### config.mk
export PLATFORM = ihp-sg13g2
export DESIGN_NAME = additive_voice_engine
export DESIGN_NICKNAME = d
export VERILOG_FILES = /design/src/rtl/additive_voice_engine.sv
export SDC_FILE = /design/constraint.sdc
export NUM_CORES = 1
export LEC_CHECK = 0
export ABC_CLOCK_PERIOD_IN_PS = 5600
export BUFFER_PORTS_ARGS = -buffer_cell sg13g2_buf_4
export CORE_ASPECT_RATIO = 2
export CORE_MARGIN = 25
export CORE_UTILIZATION = 50
export CTS_BUF_LIST = sg13g2_buf_16
export DETAILED_ROUTE_END_ITERATION = 10
export GPL_ROUTABILITY_DRIVEN = 0
export PLACE_DENSITY_LB_ADDON = 0.2
export SLEW_MARGIN = 10
export SYNTH_ARGS = -nofsm -noshare
export SYNTH_HDL_FRONTEND = slang
export SYNTH_SLANG_ARGS = --single-unit
### constraint.sdc
create_clock -name clock -period 5.6 [get_ports clock]
set_clock_uncertainty 0.15 [all_clocks]
set_input_delay 0.56 -clock clock [delete_from_list [all_inputs] [get_ports clock]]
set_output_delay 0.56 -clock clock [all_outputs]
set_load 0.02 [all_outputs]
### src/rtl/additive_voice_engine.sv
// Additive voice engine: per sample tick, sums up to HARMONICS decaying sine
// partials of one fundamental, with Nyquist cutoff, hard sync and overrun restart.
module additive_voice_engine #(
  parameter int HARMONICS     = 8,
  parameter int SAMPLE_RATE   = 48000,
  parameter int PHASE_BITS    = 16,
  parameter int LUT_ADDR_BITS = 11,
  parameter int LUT_SHIFT     = 5,
  parameter int LUT_LATENCY   = 2,
  parameter int SAMPLE_BITS   = 16,
  parameter int AMP_BITS      = 7,
  parameter int OUT_BITS      = 16,
  parameter int OUT_SHIFT     = 2
) (
  input  logic                          clock,
  input  logic                          reset,
  input  logic                          sample_tick,
  input  logic [PHASE_BITS-1:0]         frequency,
  input  logic [AMP_BITS-1:0]           decay,
  input  logic [7:0]                    harmonic_limit,
  input  logic                          sync,
  output logic [LUT_ADDR_BITS-1:0]      lut_addr,
  input  logic signed [SAMPLE_BITS-1:0] lut_data,
  output logic [OUT_BITS-1:0]           sample_out,
  output logic                          sample_valid,
  output logic                          busy,
  output logic                          overrun,
  output logic [7:0]                    active_harmonics,
  output logic [2:0]                    state_dbg
);

  localparam int ACC_W  = SAMPLE_BITS + $clog2(HARMONICS) + 1;
  localparam int IDX_W  = (HARMONICS > 1) ? $clog2(HARMONICS) : 1;
  localparam int WAIT_W = (LUT_LATENCY > 1) ? $clog2(LUT_LATENCY) : 1;
  localparam int PROD_W = SAMPLE_BITS + AMP_BITS + 1;
  localparam int SAT_W  = ((ACC_W > OUT_BITS) ? ACC_W : OUT_BITS) + 2;

  localparam logic [PHASE_BITS:0]    SR_EXT    = (PHASE_BITS+1)'(SAMPLE_RATE);
  localparam logic [PHASE_BITS:0]    NYQ       = (PHASE_BITS+1)'(SAMPLE_RATE / 2);
  localparam logic [7:0]             HMAX      = 8'(HARMONICS);
  localparam logic [WAIT_W-1:0]      WAIT_LAST = WAIT_W'(LUT_LATENCY - 1);
  localparam logic [AMP_BITS-1:0]    AMP_MAX   = '1;
  localparam logic [OUT_BITS-1:0]    OUT_MID   = {1'b1, {(OUT_BITS-1){1'b0}}};
  localparam logic signed [SAT_W-1:0] SAT_MID  = {{(SAT_W-OUT_BITS){1'b0}}, OUT_MID};
  localparam logic signed [SAT_W-1:0] SAT_TOP  = {{(SAT_W-OUT_BITS){1'b0}}, {OUT_BITS{1'b1}}};

  typedef enum logic [2:0] {
    S_IDLE     = 3'd0,
    S_PHASE    = 3'd1,
    S_LUT_WAIT = 3'd2,
    S_MAC      = 3'd3,
    S_DONE     = 3'd4
  } state_t;

  // Protocol: sample_tick is a one-cycle request with no ready; a tick while busy
  // pulses overrun and restarts. sample_valid is a one-cycle pulse with sample_out
  // already updated in that cycle; sample_out holds until the next pulse.
  state_t                    state_q, state_d;
  logic [7:0]                n_q, n_d, lim_q, lim_d, active_q, active_d;
  logic [PHASE_BITS-1:0]     freq_q, freq_d;
  logic [AMP_BITS-1:0]       decay_q, decay_d, amp_q, amp_d;
  logic [PHASE_BITS:0]       inc_q, inc_d;
  logic signed [ACC_W-1:0]   acc_q, acc_d;
  logic [WAIT_W-1:0]         wait_q, wait_d;
  logic [LUT_ADDR_BITS-1:0]  lut_addr_q, lut_addr_d;
  logic [OUT_BITS-1:0]       sample_out_q, sample_out_d;
  logic                      sample_valid_q, sample_valid_d;
  logic                      overrun_q, overrun_d;

  logic [PHASE_BITS-1:0]     phase_q [HARMONICS];
  logic                      phase_we, phase_clr;
  logic [IDX_W-1:0]          idx;
  logic [PHASE_BITS:0]       p_sum, p_wrap;
  logic signed [PROD_W-1:0]  prod, term;
  logic signed [SAT_W-1:0]   acc_wide, biased;
  logic [7:0]                lim_eff;

  assign idx     = n_q[IDX_W-1:0];
  assign lim_eff = (harmonic_limit == 8'd0 || harmonic_limit > HMAX) ? HMAX : harmonic_limit;

  always_comb begin
    state_d        = state_q;
    n_d            = n_q;
    lim_d          = lim_q;
    active_d       = active_q;
    freq_d         = freq_q;
    decay_d        = decay_q;
    amp_d          = amp_q;
    inc_d          = inc_q;
    acc_d          = acc_q;
    wait_d         = wait_q;
    lut_addr_d     = lut_addr_q;
    sample_out_d   = sample_out_q;
    sample_valid_d = 1'b0;
    overrun_d      = 1'b0;
    phase_we       = 1'b0;
    phase_clr      = 1'b0;

    // inc never exceeds Nyquist here, so the sum needs at most one subtraction.
    p_sum  = {1'b0, phase_q[idx]} + inc_q;
    p_wrap = (p_sum >= SR_EXT) ? (p_sum - SR_EXT) : p_sum;

    prod = lut_data * $signed({1'b0, amp_q});
    term = prod >>> AMP_BITS;

    acc_wide = SAT_W'(acc_q) >>> OUT_SHIFT;
    biased   = acc_wide + SAT_MID;

    if (sample_tick) begin
      overrun_d = (state_q != S_IDLE);
      freq_d    = frequency;
      decay_d   = decay;
      lim_d     = lim_eff;
      n_d       = 8'd0;
      inc_d     = {1'b0, frequency};
      amp_d     = AMP_MAX;
      acc_d     = '0;
      phase_clr = sync;
      state_d   = S_PHASE;
    end else begin
      case (state_q)
        S_IDLE: ;
        S_PHASE: begin
          if (inc_q > NYQ || n_q == lim_q) begin
            state_d = S_DONE;
          end else begin
            phase_we   = 1'b1;
            lut_addr_d = LUT_ADDR_BITS'(p_wrap >> LUT_SHIFT);
            wait_d     = '0;
            state_d    = S_LUT_WAIT;
          end
        end
        S_LUT_WAIT: begin
          if (wait_q == WAIT_LAST) state_d = S_MAC;
          else                     wait_d  = wait_q + 1'b1;
        end
        S_MAC: begin
          acc_d   = acc_q + ACC_W'(term);
          amp_d   = (amp_q > decay_q) ? (amp_q - decay_q) : '0;
          n_d     = n_q + 8'd1;
          inc_d   = inc_q + {1'b0, freq_q};
          state_d = S_PHASE;
        end
        S_DONE: begin
          if (biased < 0)            sample_out_d = '0;
          else if (biased > SAT_TOP) sample_out_d = '1;
          else                       sample_out_d = biased[OUT_BITS-1:0];
          sample_valid_d = 1'b1;
          active_d       = n_q;
          state_d        = S_IDLE;
        end
        default: state_d = S_IDLE;
      endcase
    end
  end

  always_ff @(posedge clock or posedge reset) begin
    if (reset) begin
      state_q        <= S_IDLE;
      n_q            <= '0;
      lim_q          <= '0;
      active_q       <= '0;
      freq_q         <= '0;
      decay_q        <= '0;
      amp_q          <= '0;
      inc_q          <= '0;
      acc_q          <= '0;
      wait_q         <= '0;
      lut_addr_q     <= '0;
      sample_out_q   <= OUT_MID;
      sample_valid_q <= 1'b0;
      overrun_q      <= 1'b0;
    end else begin
      state_q        <= state_d;
      n_q            <= n_d;
      lim_q          <= lim_d;
      active_q       <= active_d;
      freq_q         <= freq_d;
      decay_q        <= decay_d;
      amp_q          <= amp_d;
      inc_q          <= inc_d;
      acc_q          <= acc_d;
      wait_q         <= wait_d;
      lut_addr_q     <= lut_addr_d;
      sample_out_q   <= sample_out_d;
      sample_valid_q <= sample_valid_d;
      overrun_q      <= overrun_d;
    end
  end

  always_ff @(posedge clock or posedge reset) begin
    if (reset) begin
      for (int i = 0; i < HARMONICS; i++) phase_q[i] <= '0;
    end else if (phase_clr) begin
      for (int i = 0; i < HARMONICS; i++) phase_q[i] <= '0;
    end else if (phase_we) begin
      phase_q[idx] <= p_wrap[PHASE_BITS-1:0];
    end
  end

  assign lut_addr         = lut_addr_q;
  assign sample_out       = sample_out_q;
  assign sample_valid     = sample_valid_q;
  assign overrun          = overrun_q;
  assign busy             = (state_q != S_IDLE);
  assign active_harmonics = active_q;
  assign state_dbg        = state_q;

endmodule

==> results by group, run 1 <==
Routing
  • Antenna viol nets, final: 0
  • Pre-antenna DRT Iters: 5
  • Number of remaining DRC errors: 0
  • Avg Vias per Cell: 6.81
  • Average wire per cell in the routed design: 28.2 um
  • Vias post-DR: 17300
  • Detailed-route wire length: 71.6 mm
  • Detailed Route Iter0 Violations: 1301

Yosys
  • Syn Inst Count: 2474
  • Multiplexer fraction of the synthesized cell area: 0.0637
  • Simple-gate portion of the synthesized area: 0.232
  • Top post-synthesis cells by area: sg13g2_dfrbpq_1 (35%), sg13g2_o21ai_1 (8.9%), sg13g2_xnor2_1 (7.5%), sg13g2_nand2_1 (5.7%), sg13g2_buf_1 (4.8%)
  • Post-synth top area share: 0.352
  • Largest area contributor in the synthesized netlist: sg13g2_dfrbpq_1
  • Sequential cell area fraction in the yosys report: 0.352
  • Yosys warning count: 1
  • Primary FF master, synth: sg13g2_dfrbpq_1
  • Synth Net Count: 2525
  • Compound-gate portion of the synthesized area: 0.165
  • Post-synth top cells: sg13g2_o21ai_1 (339), sg13g2_nand2_1 (269), sg13g2_dfrbpq_1 (248)
  • Synthesis-stage register bit count: 248
  • XOR/XNOR share of the synthesized area: 0.105
  • Main combinational cell family by area after synthesis: simple AND/OR/NAND/NOR gates
  • Library cells used by synthesis: 38
  • Mean post-synth cell area: 13.9 um^2
  • Netlist Area Pre-Place: 0.0345 mm^2
  • Count leader, synth: sg13g2_o21ai_1

Outcome
  • Status: completed

Timing
  • Fmax: 0.191 GHz
  • Pins over their fanout limit: 0
  • Slew headroom: 0.755
  • Final Setup Violations: 0
  • Final hold violation count: 0
  • Setup TNS Final: 0 ns
  • Min cycle time layout: 5.24 ns
  • Share of the cycle needed by the critical path after routing: 0.936
  • Slew of the pin with the lowest slew margin: 0.614 ns
  • Final-report max-slew violation count: 0

Setup path
  • Crit-path max FO: 8
  • Cell repeated most along the worst path: sg13g2_xnor2_1
  • Crit-path max cell delay: 0.30 ns
  • Critical path endpoint category: flip-flop
  • Critical Path RT: 5.59 ns
  • Worst reg-to-reg setup slack: 0.36 ns
  • Arrival time reported for the critical path endpoint: 5.23 ns
  • Worst Setup Start Kind: flip-flop
  • Slowest cell on crit path: sg13g2_xnor2_1
  • Kind of critical path: reg -> reg

Global route
  • Final global-route overflow total: 0
  • Number of antenna violations at the first check in global routing: 0
  • GR Util All Layers: 0.0935
  • Pin count of the biggest net entering global routing: 9
  • Global-route wire length before repair: 110 mm
  • Vias in the first global route: 16100

Cells and area
  • Share of layout cells above drive strength 1: 0.0607
  • Final cell utilization of the core: 0.543
  • Area growth from synthesis to layout: 6.92%
  • Net count of the finished layout: 2591
  • Ant diodes: 0
  • Total of fill cells in the finished design: 3906

Hold path
  • Hold WC Path Type: reg -> reg

Power
  • Power Internal: 5090 uW
  • Leakage component of the power: 2.13 uW
  • Pwr per Cell Area: 211 mW/mm^2
  • Overall power of the completed layout: 7780 uW
  • Clk network pwr share: 0.207
  • Switching power: 2690 uW
  • Comb pwr share: 0.439
  • Switching Share: 0.346
  • Proportion of power drawn by flip-flops and latches: 0.353
  • Worst ir drop on vdd: 10800 uV

Floorplanning
  • Tap cell instance count: 0
  • Chip Width: 236 um
  • Starting density of the core: 0.508
  • Die footprint: 0.0994 mm^2
  • Ports placed on the boundary: 92
  • Die height: 422 um
  • Std-Cell Rows: 97
  • Standard cell core area: 0.0679 mm^2

Place
  • Placed wire-length estimate: 57.9 mm
  • Number of port buffers: 91

Clock tree
  • Root buf cell: sg13g2_buf_16
  • Maximum level of the CTS H-tree: 3
  • Clk sinks: 248
  • Clock Latency Late Sink: 0.26 ns
  • Register clock-pin slew on the reported worst setup and hold paths: 0.03 ns
  • Total clock buffers created by CTS: 40
  • Maximum buffer depth of the clock tree: 3
  • Post-cts hold buffer count: 0
  • TritonCTS clock tree: built

Flow run
  • MaxCap Viol Count: 0
-- cells in the final DEF, fill, tap and decap left out, drive strengths merged, types with 14 or more instances in the layout --
cell type and n:
nand3b 14, nand2 270, nand4 22, mux2 54, buf 353, o21ai 339, a22oi 44, and2 51
nand2b 39, nand3 183, a221oi 23, dfrbpq 248, or2 48, nor2b 27, a21o 49, a21oi 125
nor3 57, nor2 183, xnor2 178, mux4 32, xor2 72, inv 83
-- power groups by stage --
| stage | logic [uW] | clock network [uW] | registers (uW) |
|---|---|---|---|
| floorplan | 2810 | 0 | 2780 |
| global placement | 3290 | 0 | 2770 |
| detailed placement | 3370 | 0 | 2770 |
| CTS | 3400 | 1620 | 2750 |
| global route | 3780 | 1680 | 2770 |
| finish | 3420 | 1610 | 2750 |
-- final timing paths --
path,cells after the start,to,startpoint
setup / recovery,31,acc_q[19],amp_q[2]
hold / removal,2,lut_addr[8],lut_addr[8]
setup reg to reg,31,acc_q[19],amp_q[2]
hold reg to reg,2,lut_addr[8],lut_addr[8]
max in group asynchronous,7,phase_q[60],reset
min in group asynchronous,2,decay_q[5],reset
-- cell families after synthesis --
family	Yosys count
flops	248
buf+inv	371
simple gates	939
compound gates	580
mux	86
xor+xnor	250
-- cell type report --
cell class              instances  area [um^2]  share of cell area
repair buffers                312         2940              0.0796
inverters                      83          452              0.0122
multi-input cells            1855        19500               0.528
clock buffers                  41         1860              0.0504
flip-flops and latches        248        12100               0.329
-- layer usage --
metal | share of wire | vias to the layer above | wire (um) | GRT usage
Metal1 | - | 8735 | - | -
Metal2 | 0.60 | 7952 | 42800 | 0.274
Metal3 | 0.34 | 608 | 24600 | 0.113
Metal4 | 0.057 | 8 | 4080 | 0.00296
Metal5 | 0.00071 | - | 51 | 0
-- registers in the layout, indices dropped and copies added (netlist names) --
| name | count |
|---|---|
| amp_q | 7 |
| overrun | 1 |
| n_q | 8 |
| active_harmonics | 8 |
| state_dbg | 3 |
| lut_addr | 11 |
| sample_out | 16 |
| acc_q | 20 |
| freq_q | 16 |
| wait_q | 1 |
| decay_q | 7 |
| lim_q | 4 |
| sample_valid | 1 |
| inc_q | 17 |
| phase_q | 128 |
-- what timing repair did --
item / CTS / global route
gates resized for setup: 0 / 1
setup buffers: 0 / 2
setup endpoints to repair: 0 / 6
-- critical path: cells and delay by family, from the launching register on --
family / cells / cell delay (ns)
xor gates and xnor gates: 9 / 1.45
buffers and inverters: 5 / 0.89
AOI/OAI and AO/OA: 8 / 1.13
DFF: 1 / 0.26
and+or+nand+nor: 7 / 0.91
muxes: 2 / 0.33
-- through the flow --
step | instance area (um^2) | worst slack, ns | hold slack [ns] | instances
5_1_grt | 36900 | -0.0307 | 0.144 | 2539
4_1_cts | 36900 | 0.260 | 0.137 | 2537
2_1_floorplan | 34500 | 0.491 | 0.116 | 2474
6_report | 36900 | 0.359 | 0.134 | 2539
3_5_place_dp | 35000 | 0.0732 | 0.130 | 2496
3_3_place_gp | 35000 | 0.201 | 0.125 | 2496
No activity file was read; power rests on OpenSTA's default activity.
==> run 2: changes to the inputs <==
- BUFFER_PORTS_ARGS: -buffer_cell sg13g2_buf_4 -> not set
- DONT_BUFFER_PORTS: not set -> 1
==> results by group, run 2 (synthesis results as in run 1) <==
Routing
  • Detailed Route Iter0 Violations: 1274 (was 1301)
  • Avg Vias per Cell: 7.05 (was 6.81)
  • WL Metal2: 43.7 mm (was 42.8 mm)
  • Antenna viol nets, final: 0 (unchanged)
  • Detailed-route wire length: 73.5 mm (was 71.6 mm)
  • Pre-antenna DRT Iters: 4 (was 5)
  • Detail Route Metal3 WL: 25.5 mm (was 24.6 mm)
  • Highest routed layer: Metal4 (was Metal5)
  • Average wire per cell in the routed design: 30.5 um (was 28.2 um)
  • Number of remaining DRC errors: 0 (unchanged)
  • WL Metal4: 4.30 mm (was 4.08 mm)
  • Vias post-DR: 17000 (was 17300)

Setup path
  • Reg2Reg Depth: 28 (was 31)
  • Kind of critical path: reg -> reg (unchanged)
  • Crit-path max cell delay: 0.32 ns (was 0.30 ns)
  • Crit-path max FO: 8 (unchanged)
  • Worst reg2reg path startpoint: amp_q[3] (was amp_q[2])
  • Slowest cell on crit path: sg13g2_xor2_1 (was sg13g2_xnor2_1)
  • Critical path endpoint category: flip-flop (unchanged)
  • Worst r2r dst: acc_q[16] (was acc_q[19])
  • Worst Setup Start Kind: flip-flop (unchanged)
  • Cell repeated most along the worst path: sg13g2_o21ai_1 (was sg13g2_xnor2_1)
  • Worst reg-to-reg setup slack: 0.43 ns (was 0.36 ns)
  • Critical Path RT: 5.59 ns (about the same)
  • Arrival time reported for the critical path endpoint: 5.15 ns (was 5.23 ns)

Flow run
  • MaxCap Viol Count: 0 (unchanged)

Timing
  • Share of the cycle needed by the critical path after routing: 0.922 (was 0.936)
  • Final hold violation count: 0 (unchanged)
  • Min cycle time layout: 5.17 ns (was 5.24 ns)
  • Pins over their fanout limit: 0 (unchanged)
  • Final Setup Violations: 0 (unchanged)
  • Final-report max-slew violation count: 0 (unchanged)
  • Fmax: 0.194 GHz (was 0.191 GHz)
  • Slew of the pin with the lowest slew margin: 0.515 ns (was 0.614 ns)
  • RSZ-0062 raised after global routing: false
  • Slew headroom: 0.795 (was 0.755)
  • Setup TNS Final: 0 ns (unchanged)

Clock tree
  • Root buf cell: sg13g2_buf_16 (unchanged)
  • Clock Latency Late Sink: 0.26 ns (about the same)
  • Total clock buffers created by CTS: 40 (unchanged)
  • Maximum buffer depth of the clock tree: 3 (unchanged)
  • Clk sinks: 248 (unchanged)
  • Register clock-pin slew on the reported worst setup and hold paths: 0.03 ns (about the same)
  • TritonCTS clock tree: built (unchanged)
  • Maximum level of the CTS H-tree: 3 (unchanged)

Place
  • Number of port buffers: 0 (was 91)
  • Number of placed instances with taps included: 2364 (was 2496)
  • Placed wire-length estimate: 58.0 mm (was 57.9 mm)

Global route
  • Number of antenna violations at the first check in global routing: 0 (unchanged)
  • Final global-route overflow total: 0 (unchanged)
  • Vias in the first global route: 15800 (was 16100)
  • Global-route wire length before repair: 112 mm (was 110 mm)
  • GR Util All Layers: 0.0962 (was 0.0935)
  • Pin count of the biggest net entering global routing: 93 (was 9)

Floorplanning
  • Die footprint: 0.0994 mm^2 (unchanged)
  • Chip Width: 236 um (unchanged)
  • Tap cell instance count: 0 (unchanged)
  • Ports placed on the boundary: 92 (unchanged)
  • Starting density of the core: 0.508 (unchanged)
  • Standard cell core area: 0.0679 mm^2 (unchanged)
  • Std-Cell Rows: 97 (unchanged)
  • Die height: 422 um (unchanged)

Cells and area
  • Register name with the most flops: phase_q (unchanged)
  • Net count of the finished layout: 2460 (was 2591)
  • Area growth from synthesis to layout: 2.33% (was 6.92%)
  • Registers with the most flip-flops: phase_q x128, acc_q x20, inc_q x17 (unchanged)
  • Final cell utilization of the core: 0.520 (was 0.543)
  • Share of layout cells above drive strength 1: 0.0270 (was 0.0607)
  • Commonest cells after routing, fill and taps aside: sg13g2_o21ai_1 (339), sg13g2_nand2_1 (269), sg13g2_dfrbpq_1 (248) (unchanged)
  • Non-filler instance count after layout: 2408 (was 2539)
  • Max reg flops: 128 (unchanged)
  • Ant diodes: 0 (unchanged)
  • Most common cell after layout, fill and taps aside: sg13g2_o21ai_1 (unchanged)

Power
  • Pwr per Cell Area: 217 mW/mm^2 (was 211 mW/mm^2)
  • Leakage component of the power: 2.19 uW (was 2.13 uW)
  • Worst ir drop on vdd: 4040 uV (was 10800 uV)

Hold path
  • Cell depth of the worst hold path: 2 (unchanged)
  • Worst Hold End: phase_q[42] (was lut_addr[8])
  • Hold WC Path Type: reg -> reg (unchanged)
  • Worst hold path startpoint: phase_q[42] (was lut_addr[8])

Outcome
  • Status: completed (unchanged)
[run 2: cell count changes in the layout (fill, tap and decap cells not counted)]
cell,delta
sg13g2_buf_4,-90
sg13g2_a21oi_1,-1
sg13g2_buf_2,-1
sg13g2_a21oi_2,+1
sg13g2_buf_8,+1
sg13g2_buf_1,-41
[run 2: repair_timing]
item                       4_1_cts  5_1_grt
hold buffers                     0        0
setup endpoints to repair        0       21
gates resized for setup          0        2
hold endpoints to repair         0        0
setup buffers                    0        3
[run 2: layout make-up]
cell class,count,area (um^2)
Fill cell,3997,32600
Multi-Input combinational cell,1855,19500
Sequential cell,248,12100
Clock buffer,41,1860
Timing Repair Buffer,181,1350
Inverter,83,452
[run 2: per-layer routing]
metal,up-vias,global-route usage
Metal3,590,0.117
Metal4,0,0.00665
Metal5,-,0
Metal2,7915,0.279
Metal1,8462,-
[run 2: worst max-delay path, delay by kind of cell, from the launching register on]
kind,cells,cell delay (ns)
buf+inv,2,0.32
simple gates,7,1.00
flops,1,0.28
mux,3,0.58
compound gates,11,1.61
xor+xnor,5,1.10
[run 2: report_power, final]
part           switching, uW  internal, uW
clock                    553          1070
sequential               170          2640
combinational           1950          1280
total                   2670          4990
[run 2: worst max-delay path by stage]
stage | end | from | slack, ns | depth (start not counted)
6_report | acc_q[16] | amp_q[3] | 0.43 | 28
5_1_grt | acc_q[16] | amp_q[3] | 0.07 | 28
4_1_cts | acc_q[16] | amp_q[3] | 0.18 | 26
3_5_place_dp | acc_q[16] | lut_data[0] | 0.07 | 26
3_3_place_gp | acc_q[16] | lut_data[4] | 0.18 | 26
2_1_floorplan | acc_q[0] | reset | 0.49 | 1
[run 2: stage by stage]
stage / cell area (um^2) / hold slack, ns / setup slack (ns) / total power [uW]
after global routing: 35300 / 0.148 / 0.0738 / 8080
after floorplan: 34500 / 0.116 / 0.491 / 5590
after CTS: 35300 / 0.137 / 0.181 / 7640
after detailed placement: 33400 / 0.130 / 0.0721 / 5990
after global placement: 33400 / 0.125 / 0.178 / 5920
final: 35300 / 0.133 / 0.434 / 7660
==> run 3: changes to the inputs <==
- ABC_CLOCK_PERIOD_IN_PS: 5600 -> 6600
- CTS_CLUSTER_DIAMETER: not set -> 150
- clock period: 5.6 -> 6.6 ns (I/O delays scaled with it)
==> results by group, run 3 (synthesis results as in run 1) <==
Timing
  • Min cycle time layout: 5.55 ns (was 5.17 ns)
  • Pins over their fanout limit: 0 (unchanged)
  • Setup TNS Final: 0 ns (unchanged)
  • Final-report max-slew violation count: 0 (unchanged)
  • Slew headroom: 0.819 (was 0.795)
  • Final Setup Violations: 0 (unchanged)
  • Final hold violation count: 0 (unchanged)
  • Slew of the pin with the lowest slew margin: 0.454 ns (was 0.515 ns)
  • Share of the cycle needed by the critical path after routing: 0.841 (was 0.922)
  • Fmax: 0.180 GHz (was 0.194 GHz)
  • RSZ-0062 raised after global routing: false (unchanged)

Cells and area
  • Ant diodes: 0 (unchanged)
  • Most common cell after layout, fill and taps aside: sg13g2_o21ai_1 (unchanged)
  • Registers with the most flip-flops: phase_q x128, acc_q x20, inc_q x17 (unchanged)
  • Register name with the most flops: phase_q (unchanged)
  • Share of layout cells above drive strength 1: 0.0229 (was 0.0270)
  • Net count of the finished layout: 2453 (was 2460)
  • Max reg flops: 128 (unchanged)
  • Commonest cells after routing, fill and taps aside: sg13g2_o21ai_1 (339), sg13g2_nand2_1 (269), sg13g2_dfrbpq_1 (248) (unchanged)
  • Area growth from synthesis to layout: 2.06% (was 2.33%)

Setup path
  • Cell repeated most along the worst path: sg13g2_xnor2_1 (was sg13g2_o21ai_1)
  • Worst reg2reg path startpoint: amp_q[3] (unchanged)
  • Kind of critical path: reg -> reg (unchanged)
  • Crit-path max cell delay: 0.34 ns (was 0.32 ns)
  • Reg2Reg Depth: 28 (unchanged)
  • Worst Setup Start Kind: flip-flop (unchanged)
  • Critical path endpoint category: flip-flop (unchanged)
  • Crit-path max FO: 8 (unchanged)
  • Start point of the critical path: amp_q[3] (unchanged)
  • Critical Path RT: 6.59 ns (was 5.59 ns)
  • Last element of the critical path: acc_q[16] (unchanged)
  • Slowest cell on crit path: sg13g2_o21ai_1 (was sg13g2_xor2_1)
  • Number of buffers and inverters on the critical path: 2 (unchanged)
  • Crit. path cell count: 28 (unchanged)
  • Worst r2r dst: acc_q[16] (unchanged)
  • Top Family by Delay on Critical Path: compound AO/OA/AOI/OAI gates (unchanged)
  • Worst reg-to-reg setup slack: 1.05 ns (was 0.43 ns)
  • Arrival time reported for the critical path endpoint: 5.54 ns (was 5.15 ns)

Floorplanning
  • Die footprint: 0.0994 mm^2 (unchanged)
  • Standard cell core area: 0.0679 mm^2 (unchanged)
  • Chip Width: 236 um (unchanged)
  • Tap cell instance count: 0 (unchanged)
  • Starting density of the core: 0.508 (unchanged)
  • Die height: 422 um (unchanged)
  • Ports placed on the boundary: 92 (unchanged)
  • Std-Cell Rows: 97 (unchanged)

Clock tree
  • Post-cts hold buffer count: 0 (unchanged)
  • Total clock buffers created by CTS: 40 (unchanged)
  • Maximum buffer depth of the clock tree: 3 (unchanged)
  • Register clock-pin slew on the reported worst setup and hold paths: 0.03 ns (about the same)
  • Number of buffers inserted to repair setup after CTS: 0 (unchanged)
  • Maximum level of the CTS H-tree: 3 (unchanged)
  • Root buf cell: sg13g2_buf_16 (unchanged)
  • Clk sinks: 248 (unchanged)
  • TritonCTS clock tree: built (unchanged)
  • Clock Latency Late Sink: 0.26 ns (about the same)
  • Post-cts resize count: 0 (unchanged)

Routing
  • Avg Vias per Cell: 7.06 (was 7.05)
  • Antenna viol nets, final: 0 (unchanged)
  • Pre-antenna DRT Iters: 5 (was 4)
  • Number of remaining DRC errors: 0 (unchanged)
  • Detailed-route wire length: 72.1 mm (was 73.5 mm)
  • Average wire per cell in the routed design: 30.0 um (was 30.5 um)
  • Detailed Route Iter0 Violations: 1170 (was 1274)
  • Vias post-DR: 17000 (about the same)

Power
  • Proportion of power drawn by flip-flops and latches: 0.368 (was 0.367)
  • Switching power: 2260 uW (was 2670 uW)
  • Worst ir drop on vdd: 5330 uV (was 4040 uV)
  • Leakage component of the power: 2.22 uW (was 2.19 uW)
  • Power Internal: 4230 uW (was 4990 uW)
  • Pwr per Cell Area: 184 mW/mm^2 (was 217 mW/mm^2)
  • Overall power of the completed layout: 6480 uW (was 7660 uW)
  • Switching Share: 0.348 (about the same)
  • Comb pwr share: 0.421 (about the same)
  • Clk network pwr share: 0.211 (was 0.212)

Flow run
  • MaxCap Viol Count: 0 (unchanged)

Hold path
  • Hold WC Path Type: reg -> reg (unchanged)

Global route
  • GR Util All Layers: 0.0941 (was 0.0962)
  • Final global-route overflow total: 0 (unchanged)
  • Vias in the first global route: 15500 (was 15800)
  • Pin count of the biggest net entering global routing: 93 (unchanged)
  • Global-route wire length before repair: 110 mm (was 112 mm)
  • Number of antenna violations at the first check in global routing: 0 (unchanged)

Place
  • Number of port buffers: 0 (unchanged)
  • Placed wire-length estimate: 57.5 mm (was 58.0 mm)

Outcome
  • Status: completed (unchanged)
run 3: cell types whose count changed in the layout (fill, tap and decap cells not counted):
| cell | previous run | this run |
|---|---|---|
| sg13g2_buf_2 | 6 | 0 |
| sg13g2_buf_1 | 173 | 174 |
| sg13g2_a21oi_1 | 117 | 119 |
| sg13g2_a21oi_2 | 8 | 6 |
| sg13g2_buf_4 | 1 | 0 |
| sg13g2_buf_8 | 1 | 0 |
run 3: metal layers:
| layer | wire length [um] | track usage | vias to the layer above |
|---|---|---|---|
| Metal3 | 24900 | 0.115 | 626 |
| Metal1 | - | - | 8442 |
| Metal4 | 4500 | 0.00539 | 6 |
| Metal5 | 44 | 0 | - |
| Metal2 | 42700 | 0.273 | 7887 |
run 3: how the worst min path moves through the flow:
stage	from	to	slack [ns]	cells past startpoint
detailed placement	phase_q[41]	phase_q[41]	0.13	2
floorplan	phase_q[111]	phase_q[111]	0.12	2
finish	phase_q[26]	phase_q[26]	0.13	2
CTS	phase_q[26]	phase_q[26]	0.14	2
global placement	phase_q[77]	phase_q[77]	0.12	2
global route	phase_q[36]	phase_q[36]	0.14	2
run 3: area by class of cell:
class / instances / area (um^2)
fill: 3909 / 32700
inverter: 83 / 452
clock buffer: 41 / 1860
timing repair buffer: 174 / 1260
sequential: 248 / 12100
multi-input combinational: 1855 / 19500
run 3: worst min-delay path: stages (launching register included):
cell	delay [ns]
sg13g2_dfrbpq_1	0.17
sg13g2_nand3_1	0.04
sg13g2_o21ai_1	0.04
run 3: per-stage QoR:
step                      cells  worst slack [ns]  hold WS [ns]  instance area (um^2)  utilization
after floorplan            2474              1.39         0.116                 34500            -
after global placement     2360              1.13         0.125                 33400        0.491
after detailed placement   2360             0.983         0.129                 33400        0.491
after CTS                  2401              1.11         0.137                 35200        0.518
after global routing       2401             0.420         0.145                 35200        0.518
final                      2401              1.05         0.135                 35200        0.518
run 3: power groups by stage:
stage,sequential [uW],clock [uW],combinational (uW)
3_5_place_dp,2410,0,2690
5_1_grt,2400,1430,3030
4_1_cts,2390,1370,2710
2_1_floorplan,2350,0,2390
6_report,2380,1370,2730
3_3_place_gp,2400,0,2620
